<file path="src/rtl/seg7_scan.sv">
// seg7_scan -- multiplexed driver for a six-digit, common-anode 7-segment display.
//
// Each digit gets a slot of DIV clocks. The first BLANK clocks of a slot are
// dark so the previous digit's pattern cannot ghost onto the next anode. The
// remaining clocks light that digit. All six segment patterns are captured
// into a snapshot at the end of a frame, so one frame never mixes old and new
// data.
//
// Ports:
//   m_clock      system clock; all state changes on its rising edge
//   p_reset      asynchronous reset, active high
//   digit_0..5   segment patterns (bit0=a .. bit6=g, bit7=dp), 1 = lit
//   enable       1 = scanning; 0 = display dark, scan held at digit 0
//   bright[3:0]  (SEG7_SCAN_DIM_EN only) PWM duty in 16ths; 0 = dark
//   seg_n[7:0]   shared segment bus, active low, registered
//   an_n[5:0]    anode selects, active low, registered; an_n[k] selects digit_k
//   frame_tick   one-cycle pulse at the start of each frame, registered
//
// Build option: define SEG7_SCAN_DIM_EN to add the bright input and the
// 4-bit PWM dimmer.
module seg7_scan #(
  parameter int DIV   = 1000,
  parameter int BLANK = 16
) (
  input  logic       m_clock,
  input  logic       p_reset,
  input  logic [7:0] digit_0,
  input  logic [7:0] digit_1,
  input  logic [7:0] digit_2,
  input  logic [7:0] digit_3,
  input  logic [7:0] digit_4,
  input  logic [7:0] digit_5,
  input  logic       enable,
`ifdef SEG7_SCAN_DIM_EN
  input  logic [3:0] bright,
`endif
  output logic [7:0] seg_n,
  output logic [5:0] an_n,
  output logic       frame_tick
);

  localparam int CW = $clog2(DIV);

  logic [CW-1:0]   cnt;
  logic [2:0]      idx;
  logic [5:0][7:0] snap;
  logic [5:0][7:0] din;
  logic            cnt_last;
  logic            lit;
  logic            lit_on;

  assign din      = {digit_5, digit_4, digit_3, digit_2, digit_1, digit_0};
  assign cnt_last = (cnt == CW'(DIV - 1));
  // The lit phase is decided from the current state; the output registers
  // below then present it one cycle later with no combinational glitches.
  assign lit      = enable && (cnt >= CW'(BLANK));

`ifdef SEG7_SCAN_DIM_EN
  logic [3:0] pwm;
  logic [3:0] bright_q;

  assign lit_on = lit && (pwm < bright_q);

  // Free-running, independent of enable, so the duty pattern never stalls.
  always_ff @(posedge m_clock or posedge p_reset) begin
    if (p_reset) begin
      pwm      <= 4'd0;
      bright_q <= 4'd0;
    end else begin
      pwm <= pwm + 4'd1;
      // bright travels with the digit snapshot so a frame has one duty.
      if (!enable || (cnt_last && idx == 3'd5)) bright_q <= bright;
    end
  end
`else
  assign lit_on = lit;
`endif

  always_ff @(posedge m_clock or posedge p_reset) begin
    if (p_reset) begin
      cnt        <= '0;
      idx        <= 3'd0;
      snap       <= '0;
      seg_n      <= 8'hFF;
      an_n       <= 6'h3F;
      frame_tick <= 1'b0;
    end else begin
      if (!enable) begin
        // Held scan keeps tracking the inputs, so a restart shows fresh data.
        cnt  <= '0;
        idx  <= 3'd0;
        snap <= din;
      end else if (cnt_last) begin
        cnt <= '0;
        idx <= (idx == 3'd5) ? 3'd0 : idx + 3'd1;
        if (idx == 3'd5) snap <= din;
      end else begin
        cnt <= cnt + CW'(1);
      end

      frame_tick <= enable && (cnt == '0) && (idx == 3'd0);
      seg_n      <= lit_on ? ~snap[idx] : 8'hFF;
      an_n       <= lit_on ? ~(6'b1 << idx) : 6'h3F;
    end
  end

endmodule

</file>
<file path="config.mk">
export PLATFORM = asap7
export DESIGN_NAME = seg7_scan
export DESIGN_NICKNAME = d
export VERILOG_FILES = /design/src/rtl/seg7_scan.sv
export SDC_FILE = /design/constraint.sdc
export NUM_CORES = 1
export LEC_CHECK = 0
export BUFFER_PORTS_ARGS = -buffer_cell BUFx4_ASAP7_75t_R
export CAP_MARGIN = 20
export CORE_ASPECT_RATIO = 0.7
export CORE_MARGIN = 2.5
export CORE_UTILIZATION = 53
export CORNER = BC
export CTS_BUF_LIST = BUFx2_ASAP7_75t_R BUFx4_ASAP7_75t_R BUFx8_ASAP7_75t_R
export DETAILED_ROUTE_END_ITERATION = 16
export PLACE_DENSITY = 0.86
export SLEW_MARGIN = 20
export SYNTH_ARGS = -nofsm -noshare
export SYNTH_HDL_FRONTEND = slang
export SYNTH_SLANG_ARGS = --single-unit
</file>
<file path="constraint.sdc">
# times in ps, capacitances in fF
create_clock -name m_clock -period 214 [get_ports m_clock]
set_input_delay 0 -clock m_clock [delete_from_list [all_inputs] [get_ports m_clock]]
set_output_delay 0 -clock m_clock [all_outputs]
set_load 10 [all_outputs]
</file>
<file path="asap7_excerpts/config.mk">
# From asap7/config.mk (excerpt)
# A value set with ?= is a default, which the design's own settings replace.
export DONT_USE_CELLS          = *x1p*_ASAP7* *xp*_ASAP7*
export DONT_USE_CELLS          += SDF* ICG*
export IO_PLACER_H             ?= M4
export IO_PLACER_V             ?= M5
export PLACE_DENSITY ?= 0.60
export MIN_ROUTING_LAYER       ?= M2
export MIN_CLK_ROUTING_LAYER   ?= M4
export MAX_ROUTING_LAYER       ?= M7
</file>
<file path="asap7_excerpts/tech.lef">
# From asap7/lef/asap7_tech_1x_201209.lef (excerpt)
LAYER M2
  TYPE ROUTING ;
  DIRECTION HORIZONTAL ;
  WIDTH 0.018 ;
  PITCH 0.045 0.036 ;
END M2
LAYER M3
  TYPE ROUTING ;
  DIRECTION VERTICAL ;
  PITCH 0.036 ;
  WIDTH 0.018 ;
END M3
LAYER M4
  TYPE ROUTING ;
  DIRECTION HORIZONTAL ;
  PITCH 0.048 ;
  WIDTH 0.024 ;
END M4
LAYER M5
  TYPE ROUTING ;
  DIRECTION VERTICAL ;
  PITCH 0.048 ;
  WIDTH 0.024 ;
END M5
LAYER M6
  TYPE ROUTING ;
  DIRECTION HORIZONTAL ;
  PITCH 0.064 ;
  WIDTH 0.032 ;
END M6
LAYER M7
  TYPE ROUTING ;
  DIRECTION VERTICAL ;
  PITCH 0.064 ;
  WIDTH 0.032 ;
  TYPE ROUTING ;
  DIRECTION VERTICAL ;
END M7
# From asap7/lef/asap7sc7p5t_28_R_1x_220121a.lef (excerpt)
SITE asap7sc7p5t
  CLASS CORE ;
  SIZE 0.054 BY 0.270 ;
END asap7sc7p5t
</file>
<file path="asap7_excerpts/setRC.tcl">
# From asap7/setRC.tcl (excerpt)
# kohm/um and fF/um, for estimates until the routed wires are extracted.
set_layer_rc -layer M2 -resistance 4.62311E-02 -capacitance 1.84542E-01
set_layer_rc -layer M3 -resistance 3.63251E-02 -capacitance 1.53955E-01
set_layer_rc -layer M4 -resistance 2.03083E-02 -capacitance 1.89434E-01
set_layer_rc -layer M5 -resistance 1.93005E-02 -capacitance 1.71593E-01
set_layer_rc -layer M6 -resistance 1.18619E-02 -capacitance 1.76146E-01
set_layer_rc -layer M7 -resistance 1.25311E-02 -capacitance 1.47030E-01
set_wire_rc -signal -resistance 3.23151E-02 -capacitance 1.73323E-01
set_wire_rc -clock -resistance 5.13971E-02 -capacitance 1.44549E-01
</file>
<file path="asap7_excerpts/cells.lib">
/* An excerpt, not the whole library; the values are those that the flow read. It holds, for a
   selection of cell families, the type with the most total area after synthesis. It also covers
   part of the worst setup path after synthesis. Delay tables are given for some arcs of that path,
   cut to the rows and columns near its slews and loads. Further tables are examples, with their
   first few index points only. Units and nominal conditions, the same in each file, are given once.
   Everything else is left out. */
/* asap7/lib/NLDM/asap7sc7p5t_AO_RVT_FF_nldm_211120.lib.gz */
library (asap7sc7p5t_AO_RVT_FF_nldm_211120) {
  delay_model : table_lookup;
  capacitive_load_unit (1,ff);
  leakage_power_unit : "1pW";
  time_unit : "1ps";
  voltage_unit : "1V";
  nom_temperature : 0;
  nom_voltage : 0.77;
  operating_conditions (PVT_0P77V_0C) {
    process : 1;
    temperature : 0;
    voltage : 0.77;
  }
  cell (AO21x1_ASAP7_75t_R) {
    area : 0.08748;
    leakage_power () {
      value : 82.0151;
    }
    pin (Y) {
      direction : output;
      function : "(A1 * A2) + (B)";
    }
    pin (A1) {
      direction : input;
      capacitance : 0.620008;
    }
    pin (A2) {
      direction : input;
      capacitance : 0.634173;
    }
    pin (B) {
      direction : input;
      capacitance : 0.634463;
    }
  }
}
/* asap7/lib/NLDM/asap7sc7p5t_INVBUF_RVT_FF_nldm_220122.lib.gz */
library (asap7sc7p5t_INVBUF_RVT_FF_nldm_211120) {
  lu_table_template (delay_template_7x7_x1) {
    variable_1 : input_net_transition;
    variable_2 : total_output_net_capacitance;
  }
  cell (BUFx4f_ASAP7_75t_R) {
    area : 0.11664;
    pin (Y) {
      direction : output;
      function : "A";
      timing () {
        related_pin : "A";
        timing_sense : positive_unate;
        timing_type : combinational;
        cell_fall (delay_template_7x7_x1) {
          index_1 ("10, 20");
          index_2 ("5.76, 11.52, 23.04");
          values ( \
            "16.6978, 20.4654, 27.4395", \
            "19.7144, 23.497, 30.4303" \
          );
        }
      }
    }
    pin (A) {
      direction : input;
      capacitance : 1.08995;
    }
  }
}
/* asap7/lib/NLDM/asap7sc7p5t_OA_RVT_FF_nldm_211120.lib.gz */
library (asap7sc7p5t_OA_RVT_FF_nldm_211120) {
  cell (OA22x2_ASAP7_75t_R) {
    area : 0.1458;
    leakage_power () {
      value : 128.565;
    }
    pin (Y) {
      direction : output;
      function : "(A1 * B1) + (A1 * B2) + (A2 * B1) + (A2 * B2)";
    }
    pin (A1) {
      direction : input;
      capacitance : 0.610814;
    }
    pin (A2) {
      direction : input;
      capacitance : 0.649591;
    }
    pin (B1) {
      direction : input;
      capacitance : 0.563203;
    }
    pin (B2) {
      direction : input;
      capacitance : 0.618206;
    }
  }
}
/* asap7/lib/NLDM/asap7sc7p5t_SIMPLE_RVT_FF_nldm_211120.lib.gz */
library (asap7sc7p5t_SIMPLE_RVT_FF_nldm_250407) {
  lu_table_template (delay_template_7x7) {
    variable_1 : input_net_transition;
    variable_2 : total_output_net_capacitance;
  }
  cell (AND2x4_ASAP7_75t_R) {
    area : 0.1458;
    pin (Y) {
      direction : output;
      function : "(A * B)";
      timing () {
        related_pin : "B";
        timing_sense : positive_unate;
        timing_type : combinational;
        cell_rise (delay_template_7x7) {
          index_1 ("5, 10");
          index_2 ("2.88, 5.76");
          values ( \
            "14.0492, 16.5452", \
            "15.5063, 17.9984" \
          );
        }
      }
    }
    pin (A) {
      direction : input;
      capacitance : 1.12829;
    }
    pin (B) {
      direction : input;
      capacitance : 1.0873;
    }
  }
  cell (NAND2x1_ASAP7_75t_R) {
    area : 0.08748;
    cell_leakage_power : 73.0228;
    leakage_power () {
      value : 73.0228;
    }
    pin (Y) {
      direction : output;
      function : "(!A) + (!B)";
    }
    pin (A) {
      direction : input;
      capacitance : 1.07898;
    }
    pin (B) {
      direction : input;
      capacitance : 1.08055;
    }
  }
  cell (OR3x1_ASAP7_75t_R) {
    area : 0.08748;
    cell_leakage_power : 72.8067;
    leakage_power () {
      value : 72.8067;
    }
    pin (Y) {
      direction : output;
      function : "(A) + (B) + (C)";
    }
    pin (A) {
      direction : input;
      capacitance : 0.653695;
    }
    pin (B) {
      direction : input;
      capacitance : 0.613187;
    }
    pin (C) {
      direction : input;
      capacitance : 0.646268;
    }
  }
  cell (OR4x1_ASAP7_75t_R) {
    area : 0.10206;
    pin (Y) {
      direction : output;
      function : "(A) + (B) + (C) + (D)";
      timing () {
        related_pin : "D";
        timing_sense : positive_unate;
        timing_type : combinational;
        cell_fall (delay_template_7x7) {
          index_1 ("10, 20");
          index_2 ("1.44, 2.88, 5.76");
          values ( \
            "29.148, 33.85, 41.7729", \
            "30.6621, 35.3639, 43.2724" \
          );
        }
      }
    }
    pin (A) {
      direction : input;
      capacitance : 0.65693;
    }
    pin (B) {
      direction : input;
      capacitance : 0.613645;
    }
    pin (C) {
      direction : input;
      capacitance : 0.612334;
    }
    pin (D) {
      direction : input;
      capacitance : 0.630443;
    }
  }
  cell (OR5x1_ASAP7_75t_R) {
    area : 0.11664;
    pin (Y) {
      direction : output;
      function : "(A) + (B) + (C) + (D) + (E)";
      timing () {
        related_pin : "E";
        timing_sense : positive_unate;
        timing_type : combinational;
        cell_fall (delay_template_7x7) {
          index_1 ("20, 40, 80");
          index_2 ("1.44, 2.88");
          values ( \
            "36.968, 42.1233", \
            "39.3605, 44.5211", \
            "42.4702, 47.7857" \
          );
        }
      }
    }
    pin (A) {
      direction : input;
      capacitance : 0.56734;
    }
    pin (B) {
      direction : input;
      capacitance : 0.522478;
    }
    pin (C) {
      direction : input;
      capacitance : 0.520474;
    }
    pin (D) {
      direction : input;
      capacitance : 0.52088;
    }
    pin (E) {
      direction : input;
      capacitance : 0.561649;
    }
  }
  cell (XOR2x2_ASAP7_75t_R) {
    area : 0.16038;
    pin (Y) {
      direction : output;
      function : "(A * !B) + (!A * B)";
      timing () {
        related_pin : "B";
        timing_sense : non_unate;
        timing_type : combinational;
        cell_rise (delay_template_7x7) {
          index_1 ("5, 10, 20");
          index_2 ("1.44, 2.88");
          values ( \
            "23.7563, 26.3745", \
            "25.3921, 28.0178", \
            "28.3523, 30.9757" \
          );
        }
      }
    }
    pin (A) {
      direction : input;
      capacitance : 0.995826;
    }
    pin (B) {
      direction : input;
      capacitance : 1.08174;
    }
  }
}
/* asap7/lib/NLDM/asap7sc7p5t_SEQ_RVT_FF_nldm_220123.lib */
library (asap7sc7p5t_SEQ_RVT_FF_nldm_220123) {
  lu_table_template (delay_template_7x7) {
    variable_1 : input_net_transition;
    variable_2 : total_output_net_capacitance;
  }
  power_lut_template (passive_power_template_7x1) {
    variable_1 : input_transition_time;
  }
  cell (DFFASRHQNx1_ASAP7_75t_R) {
    area : 0.37908;
    leakage_power () {
      value : 190.671;
    }
    pin (QN) {
      direction : output;
      function : "IQN";
      timing () {
        related_pin : "CLK";
        timing_sense : non_unate;
        timing_type : rising_edge;
        cell_fall (delay_template_7x7) {
          index_1 ("5, 10");
          index_2 ("0.72, 1.44");
          values ( \
            "36.5224, 40.4407", \
            "38.0546, 41.9779" \
          );
        }
      }
    }
    pin (CLK) {
      direction : input;
      capacitance : 0.503152;
      internal_power () {
        when : "(!D * !RESETN * !SETN * !QN)";
        rise_power (passive_power_template_7x1) {
          index_1 ("5, 10, 20");
          values ( \
            "0.3345, 0.32966, 0.324972" \
          );
        }
      }
    }
    pin (D) {
      direction : input;
      capacitance : 0.623429;
    }
    pin (RESETN) {
      direction : input;
      capacitance : 0.802909;
    }
    pin (SETN) {
      direction : input;
      capacitance : 1.16446;
    }
    ff (IQN,IQNN) {
      clear : "!SETN";
      clocked_on : "CLK";
      next_state : "!D";
      preset : "!RESETN";
    }
  }
}
</file>
Cells and area after synthesis, for the excerpt's cell types
{"lib_cell": "DFFASRHQNx1", "count": 76, "area_um2": 28.810}
{"lib_cell": "OA22x2", "count": 49, "area_um2": 7.144}
{"lib_cell": "NAND2x1", "count": 65, "area_um2": 5.686}
{"lib_cell": "AO21x1", "count": 21, "area_um2": 1.837}
{"lib_cell": "OR3x1", "count": 21, "area_um2": 1.837}
{"lib_cell": "OR4x1", "count": 5, "area_um2": 0.510}
{"lib_cell": "AND2x4", "count": 3, "area_um2": 0.437}
{"lib_cell": "XOR2x2", "count": 2, "area_um2": 0.321}
{"lib_cell": "OR5x1", "count": 2, "area_um2": 0.233}
{"lib_cell": "BUFx4f", "count": 1, "area_um2": 0.117}
{"lib_cell": "other types (18)", "count": 119, "area_um2": 10.352}
{"lib_cell": "all cells", "count": 364, "area_um2": 57.285}

Worst setup path after synthesis, arc by arc
No wires, ideal clock.
{"block": "synth_path_start", "path_kind": "flip-flop to flip-flop", "launch_clk_at_ps": 0.0}
{"lib_cell": "DFFASRHQNx1", "pins": "CLK to QN", "edges": "rise to fall", "input_slew_ps": 0.0, "load_fF": 1.09, "arc_delay_ps": 37.0}
{"lib_cell": "BUFx4f", "pins": "A to Y", "edges": "fall to fall", "input_slew_ps": 16.8, "load_fF": 6.11, "arc_delay_ps": 19.0}
{"lib_cell": "OR4x1", "pins": "D to Y", "edges": "fall to fall", "input_slew_ps": 11.1, "load_fF": 4.44, "arc_delay_ps": 38.3}
{"lib_cell": "OR5x1", "pins": "E to Y", "edges": "fall to fall", "input_slew_ps": 28.3, "load_fF": 1.68, "arc_delay_ps": 38.8}
{"lib_cell": "XOR2x2", "pins": "B to Y", "edges": "fall to rise", "input_slew_ps": 16.9, "load_fF": 1.09, "arc_delay_ps": 26.8}
{"lib_cell": "AND2x4", "pins": "B to Y", "edges": "rise to rise", "input_slew_ps": 8.1, "load_fF": 0.62, "arc_delay_ps": 13.0}
{"block": "synth_capture", "arrival_time_ps": 172.8, "required_time_ps": 199.5, "path_slack_ps": 26.6}

==> impl_metrics.xml <==
<?xml version="1.0" encoding="UTF-8"?>
<metrics>
  <group name="status">
    <metric name="status" unit="">finished clean</metric>
  </group>
  <group name="die">
    <metric name="row_count" unit="">31</metric>
    <metric name="floorplan.io_pins" unit="">66</metric>
    <metric name="coreArea" unit="µm²">104</metric>
    <metric name="die_x" unit="µm">17.4</metric>
    <metric name="initial_core_util" unit="%">55.3</metric>
    <metric name="total_die_area" unit="µm²">239</metric>
    <metric name="die_y" unit="µm">13.7</metric>
  </group>
  <group name="final_layout">
    <metric name="drive_gt1_share" unit="%">51.8</metric>
    <metric name="area_delta_synth_final" unit="%">40.5</metric>
    <metric name="layout_common_cells" unit="">154 x BUFx2_ASAP7_75t_R, 76 x DFFASRHQNx1_ASAP7_75t_R, 76 x TIEHIx1_ASAP7_75t_R</metric>
    <metric name="finish.instance_area" unit="µm²">80.5</metric>
    <metric name="final_common_cell" unit="">BUFx2_ASAP7_75t_R</metric>
    <metric name="final_net_count" unit="">706</metric>
    <metric name="diodes" unit="">0</metric>
  </group>
  <group name="clock_network">
    <metric name="cts_buffers" unit="">9</metric>
    <metric name="later_pin_clock_latency_in_the_skew_report" unit="ps">48</metric>
    <metric name="clock-root-buffer" unit="">BUFx4_ASAP7_75t_R</metric>
    <metric name="clk_path_buf_depth" unit="">2</metric>
    <metric name="clock_transition_at_the_register_clock_pins_on_the_worst_setup_and_hold_paths_after_cts" unit="ps">19</metric>
    <metric name="clock-sinks" unit="">76</metric>
    <metric name="cts_tree" unit="">built</metric>
    <metric name="cts.htree.levels" unit="">3</metric>
  </group>
  <group name="setup_path">
    <metric name="crit-reg2reg-launch" unit="">cnt[0]</metric>
    <metric name="startpoint_type" unit="">flop</metric>
    <metric name="timing_worst_setup_path_type" unit="">reg2reg</metric>
    <metric name="critical_path.slowest_cell" unit="">DFFASRHQNx1_ASAP7_75t_R</metric>
    <metric name="regToRegSetupSlack" unit="ps">1</metric>
    <metric name="crit_path_end_kind" unit="">flop</metric>
    <metric name="cpPeakStageDelay" unit="ps">56</metric>
    <metric name="r2r-end" unit="">snap[42]</metric>
    <metric name="worst_ep_arrival_time" unit="ps">246</metric>
    <metric name="crit_required" unit="ps">247</metric>
    <metric name="timing.critical_path.cells" unit="">OR3x2, NOR2x1, AND2x6, OA22x2, BUFx2</metric>
    <metric name="ff2ff_path_depth" unit="">5</metric>
    <metric name="timing.critical_path.fanout_max" unit="">48</metric>
  </group>
  <group name="synth">
    <metric name="synth.yosys.seq_area_share" unit="%">50.3</metric>
    <metric name="count_of_mapped_cells_out_of_synthesis" unit="">364</metric>
    <metric name="synthesis.area" unit="µm²">57.3</metric>
    <metric name="yosys_warnings" unit="">1</metric>
    <metric name="synth_seq_cells" unit="">76</metric>
    <metric name="synth.lib_cells_used.distinct" unit="">28</metric>
    <metric name="syn_area_per_cell" unit="µm²">0.157</metric>
  </group>
  <group name="job">
    <metric name="maxCapViolCount" unit="">0</metric>
  </group>
  <group name="placed_design">
    <metric name="placed_area" unit="µm²">67.9</metric>
    <metric name="pre_cts_ws" unit="ps">19.9</metric>
    <metric name="gp_congestion" unit="">0.553</metric>
    <metric name="detailedPlacementHpwl" unit="µm">930</metric>
    <metric name="port-buffer-count" unit="">65</metric>
  </group>
  <group name="global_route">
    <metric name="first_pass_grt_wire_length" unit="µm">2230</metric>
    <metric name="groute.usage.overall" unit="%">7.17</metric>
    <metric name="first_global_vias" unit="">4314</metric>
    <metric name="grt-ovfl-total" unit="">0</metric>
    <metric name="largest_net_degree_at_the_start_of_global_routing" unit="">49</metric>
  </group>
  <group name="drt">
    <metric name="m3_wirelength" unit="µm">703</metric>
    <metric name="wirelength" unit="µm">1440</metric>
    <metric name="drt_pre_antenna_iters" unit="">4</metric>
    <metric name="detail_route.wirelength.m2" unit="µm">488</metric>
    <metric name="ant_nets" unit="">0</metric>
    <metric name="drt_drc_violations_left" unit="">0</metric>
    <metric name="detail_route.wl_per_cell" unit="µm">1.99</metric>
    <metric name="amount_of_wire_on_m4_after_detailed_routing" unit="µm">204</metric>
    <metric name="initialDrtViolationCount" unit="">100</metric>
    <metric name="detail_route.vias_per_cell" unit="">6.52</metric>
    <metric name="detailroute.via_count" unit="">4705</metric>
  </group>
  <group name="sta">
    <metric name="final_hold_viol_count" unit="">0</metric>
    <metric name="maxSlewViolCount" unit="">0</metric>
    <metric name="grt_setup_unrepaired" unit="">no</metric>
    <metric name="totalNegativeSetupSlack" unit="ps">0</metric>
    <metric name="fmax" unit="MHz">4700</metric>
    <metric name="fin_worst_skew" unit="ps">3.40</metric>
    <metric name="finalWorstSetupSlack" unit="ps">1.45</metric>
    <metric name="final.min_clock_period" unit="ps">213</metric>
    <metric name="max_slew.worst_pin.slew" unit="ps">105</metric>
    <metric name="slew-limit-headroom" unit="%">67.1</metric>
    <metric name="setup_viol" unit="">0</metric>
    <metric name="layout_worst_path_cycle_share" unit="%">99.3</metric>
  </group>
  <group name="power_and_ir_drop">
    <metric name="p_switching" unit="mW">0.313</metric>
    <metric name="vdd_drop_max" unit="µV">3620</metric>
    <metric name="p_int" unit="mW">0.742</metric>
    <metric name="seq_power_share" unit="%">46.5</metric>
    <metric name="power_switching_share" unit="%">29.6</metric>
    <metric name="combinational_cell_fraction_of_total_power" unit="%">24.3</metric>
    <metric name="power_per_cell_area" unit="nW/µm²">13100</metric>
    <metric name="power.leakage" unit="nW">43.5</metric>
    <metric name="clock_power_share" unit="%">29.1</metric>
  </group>
  <group name="hold_path">
    <metric name="worst_hold_path_type" unit="">in2reg</metric>
    <metric name="holdPathEnd" unit="">snap[20]</metric>
    <metric name="min-delay-start" unit="">digit_2[4]</metric>
    <metric name="min_path_cells" unit="">5</metric>
  </group>
</metrics>
-- per-layer routing --
layer  vias to the layer above  track usage, %  part of all wire, %
M2                        2517            16.0                   34
M4                          38            3.12                   14
M5                           0            2.05                  2.9
M7                           -               0                    0
M1                        1755               -                    -
M6                           0               0                    0
M3                         395            13.8                   49
-- worst max-delay path by stage --
stage / cells after the start / endpoint / from
final: 5 / snap[42] / cnt[0]
after global routing: 6 / snap[25] / cnt[0]
after CTS: 5 / snap[3] / cnt[0]
after detailed placement: 4 / snap[7] / cnt[0]
after global placement: 4 / snap[17] / cnt[0]
after floorplan: 5 / cnt[8] / cnt[3]
-- synthesized netlist by cell type --
| cell | number | area share, % |
|---|---|---|
| AND5x2_ASAP7_75t_R | 1 | 0.51 |
| INVx2_ASAP7_75t_R | 1 | 0.10 |
| BUFx2_ASAP7_75t_R | 17 | 2.2 |
| OAI22x1_ASAP7_75t_R | 1 | 0.25 |
| AO21x1_ASAP7_75t_R | 21 | 3.2 |
| BUFx3_ASAP7_75t_R | 2 | 0.31 |
| AND2x2_ASAP7_75t_R | 17 | 2.6 |
| AND4x1_ASAP7_75t_R | 2 | 0.36 |
| NOR2x1_ASAP7_75t_R | 1 | 0.15 |
| BUFx6f_ASAP7_75t_R | 7 | 1.8 |
| INVx1_ASAP7_75t_R | 29 | 2.2 |
| OA22x2_ASAP7_75t_R | 49 | 12 |
| BUFx4f_ASAP7_75t_R | 1 | 0.20 |
| OR4x1_ASAP7_75t_R | 5 | 0.89 |
| DFFASRHQNx1_ASAP7_75t_R | 76 | 50 |
| AOI21x1_ASAP7_75t_R | 5 | 1.0 |
| OAI21x1_ASAP7_75t_R | 8 | 1.6 |
| XOR2x2_ASAP7_75t_R | 2 | 0.56 |
| OA21x2_ASAP7_75t_R | 2 | 0.36 |
| OR5x1_ASAP7_75t_R | 2 | 0.41 |
| AND3x1_ASAP7_75t_R | 8 | 1.2 |
| TIEHIx1_ASAP7_75t_R | 1 | 0.076 |
| OR2x2_ASAP7_75t_R | 4 | 0.61 |
| OR3x1_ASAP7_75t_R | 21 | 3.2 |
| XNOR2x2_ASAP7_75t_R | 1 | 0.28 |
| NAND2x1_ASAP7_75t_R | 65 | 9.9 |
| AND2x4_ASAP7_75t_R | 3 | 0.76 |
| OA211x2_ASAP7_75t_R | 12 | 2.4 |
-- layout make-up --
class | count | area [µm²]
clock buffer | 11 | 1.06
clock inverter | 5 | 0.335
fill | 473 | 23.0
inverter | 30 | 1.34
multi-input combinational | 230 | 24.6
sequential | 76 | 28.8
tap | 62 | 1.81
tie | 76 | 3.32
timing repair buffer | 232 | 19.2
-- critical path, delay by kind of cell (launching register included) --
family | cells | cell delay [ps]
buffers and inverters | 1 | 13
AND/OR/NAND/NOR | 3 | 87
flip-flops | 1 | 56
AO/OA/AOI/OAI | 1 | 24
-- power by group through the flow --
stage | clock network [mW] | logic [mW] | registers, mW
4_1_cts | 0.308 | 0.231 | 0.491
3_5_place_dp | 0 | 0.174 | 0.502
3_3_place_gp | 0 | 0.172 | 0.501
2_1_floorplan | 0 | 0.130 | 0.499
6_report | 0.307 | 0.256 | 0.491
5_1_grt | 0.324 | 0.267 | 0.492
-- through the flow --
stage	hold WS, ps	utilization, %	power [mW]	std cells
floorplan	0.144	-	0.629	439
global placement	18.5	65.6	0.674	553
detailed placement	18.0	65.6	0.677	553
CTS	-29.3	75.2	1.03	686
global route	4.33	77.8	1.08	722
finish	5.67	77.8	1.05	722
-- registers in the layout (all words and copies together) (netlist names) --
register    flops
snap           48
cnt            10
frame_tick      1
idx             3
an_n            6
seg_n           8
-- repair_timing --
action | in CTS | in global routing
setup endpoints to repair | 0 | 36
hold buffers | 117 | 35
endpoints found under the hold margin | 67 | 17
setup buffers | 0 | 1
gates resized for setup | 0 | 3
-- cells by family after synthesis --
family / share of synthesized area, %
AOI/OAI and AO/OA: 21.4
xor gates and xnor gates: 0.840
buffers and inverters: 6.77
DFF: 50.3
other: 0.0764
and+or+nand+nor: 20.6
Note: power is estimated with default switching activity, not from simulation.
